### src/rtl/flag_sequencer.sv
// Frame-synchronous flag index sequencer. It synchronizes and debounces the four flag
// buttons, applies at most one index event per frame tick, and can auto-advance the index.
module flag_sequencer #(
    parameter int DEBOUNCE_FRAMES = 2,
    parameter int AUTO_FRAMES     = 180
) (
    input  logic       clk,
    input  logic       reset,
    input  logic       frame_tick,
    input  logic       btn_zero,
    input  logic       btn_next,
    input  logic       btn_prev,
    input  logic       btn_load,
    input  logic       auto_en,
    input  logic [6:0] load_value,
    input  logic [6:0] max,
    output logic [6:0] flag_sel,
    output logic       sel_changed,
    output logic       auto_active
);
    localparam int EV_ZERO = 0;
    localparam int EV_NEXT = 1;
    localparam int EV_PREV = 2;
    localparam int EV_LOAD = 3;
    localparam logic [3:0] DEB_LIMIT = 4'(DEBOUNCE_FRAMES);
    localparam logic [9:0] AUTO_LAST = 10'(AUTO_FRAMES - 1);

    logic [4:0]      sync1_q, sync2_q;
    logic [3:0]      deb_q, deb_d;
    logic [3:0][3:0] cnt_q, cnt_d;
    logic [3:0]      pend_q, pend_d;
    logic [9:0]      auto_cnt_q, auto_cnt_d;
    logic [6:0]      sel_q, sel_d;
    logic            changed_q, changed_d;
    logic            manual;

    function automatic logic [6:0] step_next(input logic [6:0] cur, input logic [6:0] top);
        return (cur < top) ? cur + 7'd1 : 7'd0;
    endfunction

    function automatic logic [6:0] step_prev(input logic [6:0] cur, input logic [6:0] top);
        if (cur > top || cur == 7'd0) return top;
        return cur - 7'd1;
    endfunction

    // NOTE: every sequential element uses non-blocking assignments so all flops update together.
    always_ff @(posedge clk) begin
        if (reset) begin
            sync1_q    <= '0;
            sync2_q    <= '0;
            deb_q      <= '0;
            cnt_q      <= '0;
            pend_q     <= '0;
            auto_cnt_q <= '0;
            sel_q      <= '0;
            changed_q  <= 1'b0;
        end else begin
            sync1_q    <= {auto_en, btn_load, btn_prev, btn_next, btn_zero};
            sync2_q    <= sync1_q;
            deb_q      <= deb_d;
            cnt_q      <= cnt_d;
            pend_q     <= pend_d;
            auto_cnt_q <= auto_cnt_d;
            sel_q      <= sel_d;
            changed_q  <= changed_d;
        end
    end

    // Debounce: presses that flip on this tick become pending for the next tick's commit.
    // NOTE: defaulting every output first keeps this combinational block latch-free.
    always_comb begin
        deb_d  = deb_q;
        cnt_d  = cnt_q;
        pend_d = pend_q;
        if (frame_tick) begin
            pend_d = '0;
            for (int i = 0; i < 4; i++) begin
                if (sync2_q[i] == deb_q[i]) begin
                    cnt_d[i] = '0;
                end else if (cnt_q[i] + 4'd1 == DEB_LIMIT) begin
                    cnt_d[i]  = '0;
                    deb_d[i]  = ~deb_q[i];
                    pend_d[i] = ~deb_q[i];
                end else begin
                    cnt_d[i] = cnt_q[i] + 4'd1;
                end
            end
        end
    end

    // Commit: highest-priority earlier pending event wins, otherwise a due auto-next.
    always_comb begin
        sel_d      = sel_q;
        auto_cnt_d = auto_cnt_q;
        changed_d  = 1'b0;
        manual     = |pend_q;
        if (frame_tick) begin
            if (pend_q[EV_ZERO])      sel_d = 7'd0;
            else if (pend_q[EV_NEXT]) sel_d = step_next(sel_q, max);
            else if (pend_q[EV_PREV]) sel_d = step_prev(sel_q, max);
            else if (pend_q[EV_LOAD]) sel_d = (load_value <= max) ? load_value : 7'd0;
            else if (sync2_q[4] && auto_cnt_q == AUTO_LAST) sel_d = step_next(sel_q, max);

            if (!sync2_q[4] || manual || auto_cnt_q == AUTO_LAST) auto_cnt_d = '0;
            else                                                   auto_cnt_d = auto_cnt_q + 10'd1;

            changed_d = (sel_d != sel_q);
        end
    end

    assign flag_sel    = sel_q;
    assign sel_changed = changed_q;
    assign auto_active = sync2_q[4];
endmodule

### config.mk
export PLATFORM = asap7
export DESIGN_NAME = flag_sequencer
export DESIGN_NICKNAME = d
export VERILOG_FILES = /design/src/rtl/flag_sequencer.sv
export SDC_FILE = /design/constraint.sdc
export NUM_CORES = 1
export LEC_CHECK = 0
export BUFFER_PORTS_ARGS = -buffer_cell BUFx4_ASAP7_75t_R
export CORE_UTILIZATION = 60
export CORNER = WC
export DETAILED_ROUTE_END_ITERATION = 8
export PLACE_DENSITY = 0.81
export RECOVER_POWER = 50
export SYNTH_ARGS = -nofsm -noshare
export SYNTH_HDL_FRONTEND = slang
export SYNTH_SLANG_ARGS = --single-unit
### constraint.sdc
# times in ps, capacitances in fF
create_clock -name clk -period 1410 [get_ports clk]
set_input_delay 141 -clock clk [delete_from_list [all_inputs] [get_ports clk]]
set_output_delay 141 -clock clk [all_outputs]
set_load 5 [all_outputs]
==> impl_metrics.py, run 1 <==
metrics = {
    "worst_setup_path": {
        "critPathMaxFanout": 39,
        "arrival_ps": 787,
        "cp-end-kind": "register",
        "required_ps": 1474,
        "crit_type": "input pin to register",
        "critPathLaunchType": "input pin",
    },
    "grt": {
        "grt_first_pass_wirelength_mm": 1.59,
        "grt_pass1_vias": 3566,
        "grtUsageTotal_pct": 8.83,
        "overflow": 0,
        "grt_max_degree": 40,
    },
    "sta": {
        "slew_violations": 0,
        "rsz0062_at_grt": "no",
        "fmax_mhz": 1380,
        "setup_tns_ps": 0,
        "finalSetupViolations": 0,
        "fin_skew_ps": 11.9,
        "fin_crit_ps": 722,
        "worst_pin_slew_ps": 250,
        "slew_headroom_pct": 21.8,
        "fin_crit_sh_pct": 51.2,
        "hold_viol": 0,
    },
    "logic_synthesis": {
        "synth.avg_cell_area_um2": 0.118,
        "synth_compound_area_share_pct": 25.2,
        "synth_xor_area_share_pct": 7.68,
        "seq_area_frac_synth_pct": 27.8,
        "synth-simple-area-share_pct": 29.6,
        "synthCells": 462,
        "yosysTopAreaCellShare_pct": 27.8,
        "yosysMostFrequentCell": "DFFHQNx1",
        "synth_ff_type": "DFFHQNx1",
        "syn_area_um2": 54.5,
        "synth_nets": 484,
        "synth_area_leaders": "DFFHQNx1 (28%), NAND2x1 (6.3%), AO21x1 (5.8%)",
        "synth_fa_ha_area_share_pct": 0.241,
        "ys_seq_elements": 52,
        "synth_comb_area_leader": "simple AND/OR/NAND/NOR gates",
        "synth_top_cell_by_area": "DFFHQNx1",
        "async_reset_ff_share_pct": 0,
        "yosys-top-cells-count": "DFFHQNx1 (52), INVx1 (51), NAND2x1 (39)",
        "synth_warnings": 1,
        "synth.distinct_cells": 42,
    },
    "floorplan": {
        "initial_core_util_pct": 60.7,
        "fp.dieH_um": 11.5,
        "top_level_ports": 31,
        "dieArea_um2": 133,
        "core_area_um2": 89.8,
        "fp.dieW_um": 11.5,
        "row_count": 35,
    },
    "power_and_ir_drop": {
        "power_frac_seq_pct": 51.7,
        "sw_frac_of_total_pct": 28.2,
        "p_per_area_nw_per_um2": 1220,
        "total_power_mw": 0.0704,
        "ir_drop_uv": 489,
        "p_sw_mw": 0.0199,
        "p_int_mw": 0.0498,
        "pwr-share-comb_pct": 25.0,
        "leakagePower_nw": 724,
        "p_clk_share_pct": 23.3,
    },
    "hold_path": {
        "hp-class": "register to register",
    },
    "cts": {
        "cts_root_buffer": "BUFx2",
        "htree_num_levels": 2,
        "clock_latency_ps": 87,
        "numCtsBuffers": 5,
        "clockBufferDepth": 2,
        "cts_setup_buffers": 0,
        "clock_sinks": 52,
        "cts_tree": "done",
        "path_clk_slew_ps": 64,
        "cts_resized": 0,
        "postCtsHoldBufs": 0,
    },
    "final_layout": {
        "final_nets": 489,
        "diodes": 0,
        "drive_above_1_share_pct": 34.8,
        "syn_to_final_growth_pct": 5.46,
    },
    "placed_design": {
        "dp_hpwl_um": 713,
        "gp_congestion": 0.553,
        "io_buffers": 30,
    },
    "detailed_routing": {
        "routed_wl_um": 957,
        "wire_per_inst_um": 1.78,
        "routed_via_density": 7.17,
        "drcViolationCount": 0,
        "dr.first_iter.drc_count": 138,
        "dr.pass1.iters": 4,
        "antenna_left": 0,
        "num_vias": 3855,
    },
    "job": {
        "drv_cap": 0,
    },
    "status": {
        "status": "finished clean",
    },
}
through the flow:
stage	instance area (um2)	utilization (%)	instances	hold WS, ps	worst slack (ps)
floorplan	54.5	-	462	71.7	777
global placement	56.8	63.3	530	71.7	686
detailed placement	56.8	63.3	530	72.0	675
CTS	57.5	64.1	538	70.5	717
global route	57.5	64.0	538	71.8	666
finish	57.5	64.0	538	69.4	688
critical path, stage by stage:
cell and delay (ps):
BUFx2 116, INVx1 134, OR3x1 86, OR3x1 65
OR3x1 63, OR3x1 61, OR2x2 44, XNOR2x2 43
AND2x2 28
logic make-up after synthesis:
group | Yosys count
buffers and inverters | 86
AOI/OAI and AO/OA | 121
and+or+nand+nor | 176
DFF | 52
adders and majority gates | 1
xor gates and xnor gates | 26
sequential cells by signal, indices dropped and copies added, names as in the netlist:
name	cells
deb_q	4
flag_sel	7
auto_cnt_q	10
sync1_q	5
pend_q	4
sel_changed	1
cnt_q	16
sync2_q	5
metal layers:
| metal | vias up | global-route usage [%] | routed length [um] |
|---|---|---|---|
| M7 | - | 0 | 0 |
| M6 | 0 | 0 | 0 |
| M5 | 0 | 1.70 | 19 |
| M4 | 23 | 1.88 | 76 |
| M3 | 205 | 19.1 | 490 |
| M2 | 2040 | 19.8 | 370 |
| M1 | 1587 | - | - |
worst paths after layout:
kind | start | end | slack [ps] | depth (start not counted)
max | frame_tick | auto_cnt_q[9]$_SDFFE_PP0P_ | 688 | 9
min reg2reg | sync1_q[1]$_SDFF_PP0_ | sync2_q[1]$_SDFF_PP0_ | 69 | 1
min | sync1_q[1]$_SDFF_PP0_ | sync2_q[1]$_SDFF_PP0_ | 69 | 1
max reg2reg | flag_sel[1]$_SDFFE_PP0P_ | sel_changed$_SDFF_PP0_ | 712 | 10
cells in the final DEF, fill, tap and decap left out, types with 4 or more instances in the layout:
master / netlist / layout
DFFHQNx1: 52 / 52
INVx1: 51 / 51
NAND2x1: 39 / 39
AO21x1: 36 / 36
BUFx4: 2 / 28
AND2x2: 24 / 24
OA211x2: 23 / 23
NOR2x1: 22 / 22
AND3x1: 22 / 22
OR3x1: 20 / 20
OA21x2: 20 / 20
XNOR2x2: 17 / 17
AOI21x1: 16 / 16
OR2x2: 15 / 15
OR4x1: 13 / 13
AND4x1: 12 / 12
BUFx2: 24 / 9
XOR2x2: 8 / 8
AO221x1: 5 / 5
OAI21x1: 4 / 4
OAI22x1: 4 / 4
power groups by stage:
stage                     Sequential, mW  Combinational, mW  Clock (mW)
after global placement            0.0378             0.0174           0
after global routing              0.0365             0.0183      0.0177
after floorplan                   0.0371             0.0158           0
after CTS                         0.0364             0.0176      0.0167
after detailed placement          0.0378             0.0176           0
final                             0.0364             0.0176      0.0164
layout make-up:
cell class | count | area [um2]
Tap cell | 70 | 2.04
Clock buffer | 7 | 0.642
Sequential cell | 52 | 15.2
Inverter | 53 | 2.35
Clock inverter | 1 | 0.0729
Timing Repair Buffer | 31 | 3.08
Fill cell | 496 | 32.3
Multi-Input combinational cell | 324 | 34.1
No activity file was read; power rests on OpenSTA's default activity.
==> run 2, diff against run 1 <==
- clock period: 1410 -> 720 ps (I/O delays scaled with it)
==> run 2 against run 1 <==
Net effect: die area is the same; clock power rose to 2.5 times the previous value; register-to-register slack lost 630 ps; combinational power up 99%; largest cell class unchanged.
==> impl_metrics.py, run 2 (synthesized netlist as in run 1, its figures left out) <==
metrics = {
    "sta": {
        "slew_violations": 0,
        "fin_crit_sh_pct": 89.2,
        "fmax_mhz": 1560,
        "slew_headroom_pct": 27.9,
        "rsz0062_at_grt": "no",
        "fin_skew_ps": 10.3,
        "hold_viol": 0,
        "worst_slack_ps": 78.0,
        "finalSetupViolations": 0,
        "setup_tns_ps": 0,
        "fin_crit_ps": 642,
        "worst_pin_slew_ps": 231,
    },
    "cts": {
        "clock_latency_ps": 88,
        "postCtsHoldBufs": 0,
        "path_clk_slew_ps": 72,
        "cts_root_buffer": "BUFx2",
        "cts_resized": 0,
        "htree_num_levels": 2,
        "cts_setup_buffers": 0,
        "clock_sinks": 52,
        "cts_tree": "done",
        "clockBufferDepth": 2,
        "numCtsBuffers": 5,
    },
    "worst_setup_path": {
        "critPathMaxFanout": 8,
        "crit_type": "register to register",
        "ff2ff_path_depth": 10,
        "cp_slowest_cell": "DFFHQNx1",
        "max_stage_delay_ps": 121,
        "critPathLaunchType": "register",
        "path_delay_family": "compound AO/OA/AOI/OAI gates",
        "cp-end-kind": "register",
        "cp_num_buf_inv": 0,
        "endpoint": "sel_changed$_SDFF_PP0_",
        "path_cells": "AND3x1 > AND3x1 > AND3x1 > AO21x1 > NAND2x1 > OA211x2 > OA33x2 > XNOR2x1 > AO221x1 > OA31x2",
        "cpMostUsedCell": "AND3x1",
        "reg2reg_from": "flag_sel[1]$_SDFFE_PP0P_",
        "arrival_ps": 736,
        "required_ps": 814,
        "reg2reg_slack_ps": 78,
        "reg2reg_to": "sel_changed$_SDFF_PP0_",
        "cp-startpoint": "flag_sel[1]$_SDFFE_PP0P_",
        "cp_num_cells": 10,
    },
    "floorplan": {
        "fp.dieH_um": 11.5,
        "top_level_ports": 31,
        "initial_core_util_pct": 60.7,
        "row_count": 35,
        "dieArea_um2": 133,
        "core_area_um2": 89.8,
        "fp.dieW_um": 11.5,
    },
    "placed_design": {
        "dp.cells": 536,
        "pre_cts_slack_ps": 87.7,
        "io_buffers": 30,
        "gp_congestion": 0.590,
        "dp_hpwl_um": 772,
    },
    "status": {
        "status": "finished clean",
    },
    "grt": {
        "grt_first_pass_wirelength_mm": 1.65,
        "grt_max_degree": 27,
        "grt_pass1_vias": 3657,
        "grtUsageTotal_pct": 9.29,
        "overflow": 0,
    },
    "detailed_routing": {
        "routed_via_density": 7.30,
        "dr.pass1.iters": 4,
        "dr.first_iter.drc_count": 86,
        "wire_per_inst_um": 1.87,
        "routed_wl_mm": 1.02,
        "antenna_left": 0,
        "drcViolationCount": 0,
        "num_vias": 3973,
    },
    "power_and_ir_drop": {
        "ir_drop_uv": 908,
        "p_per_area_nw_per_um2": 2520,
        "leakagePower_nw": 738,
    },
    "final_layout": {
        "regMostFlops": "cnt_q",
        "syn_to_final_growth_pct": 6.77,
        "final_common_cell": "DFFHQNx1",
        "drive_above_1_share_pct": 35.7,
        "final_nets": 495,
        "diodes": 0,
        "final_cells": 544,
        "layout_common_cells": "DFFHQNx1 (52), INVx1 (51), NAND2x1 (39)",
        "largest_register_ffs": 16,
    },
    "hold_path": {
        "hp-class": "input pin to register",
    },
    "job": {
        "drv_cap": 0,
    },
}
## run 2: cell count changes in the layout (fill, tap and decap cells not counted)
cell and change:
BUFx4f +1, BUFx10 -1, BUFx2 +6, INVx3 -1, BUFx24 +1
## run 2: worst register-to-register path, stage by stage (launching register included)
cell      delay, ps
DFFHQNx1        121
AND3x1           64
AND3x1           60
AND3x1           61
AO21x1           73
NAND2x1          23
OA211x2          57
OA33x2           69
XNOR2x1          34
AO221x1          49
OA31x2           37
## run 2: metrics by stage
step | hold slack (ps) | instance area, um2 | util, % | power (mW)
5_1_grt | 4.44 | 58.2 | 64.8 | 0.150
3_5_place_dp | 72.5 | 57.3 | 63.8 | 0.108
2_1_floorplan | 71.7 | 54.5 | - | 0.103
6_report | 12.3 | 58.2 | 64.8 | 0.147
3_3_place_gp | 72.1 | 57.3 | 63.8 | 0.108
4_1_cts | 10.6 | 58.3 | 64.9 | 0.147
## run 2: final cells by class
class / count / area (um2)
multi-input combinational: 324 / 34.1
fill: 481 / 31.6
sequential: 52 / 15.2
timing repair buffer: 37 / 3.51
inverter: 53 / 2.35
tap: 70 / 2.04
clock buffer: 8 / 0.991
## run 2: layer usage
| metal | vias up | wire length [um] | track usage [%] |
|---|---|---|---|
| M7 | - | 0 | 0 |
| M6 | 0 | 0 | 0 |
| M5 | 0 | 13 | 1.64 |
| M4 | 18 | 79 | 1.73 |
| M3 | 200 | 531 | 20.4 |
| M2 | 2156 | 391 | 20.9 |
| M1 | 1599 | - | - |
## run 2: power by group
part | leakage, nW | switching, mW | total, mW | internal [mW]
clock network | 17.4 | 0.0214 | 0.0410 | 0.0196
logic | 585 | 0.0172 | 0.0351 | 0.0173
registers | 135 | 0.00174 | 0.0706 | 0.0687
## run 2: worst min-delay path by stage
stage                           from                     to  cells past startpoint
2_1_floorplan  sync1_q[0]$_SDFF_PP0_  sync2_q[0]$_SDFF_PP0_                      1
3_3_place_gp   sync1_q[1]$_SDFF_PP0_  sync2_q[1]$_SDFF_PP0_                      1
3_5_place_dp   sync1_q[4]$_SDFF_PP0_  sync2_q[4]$_SDFF_PP0_                      1
4_1_cts                     btn_zero  sync1_q[0]$_SDFF_PP0_                      2
5_1_grt                      auto_en  sync1_q[4]$_SDFF_PP0_                      2
6_report                    btn_next  sync1_q[1]$_SDFF_PP0_                      2
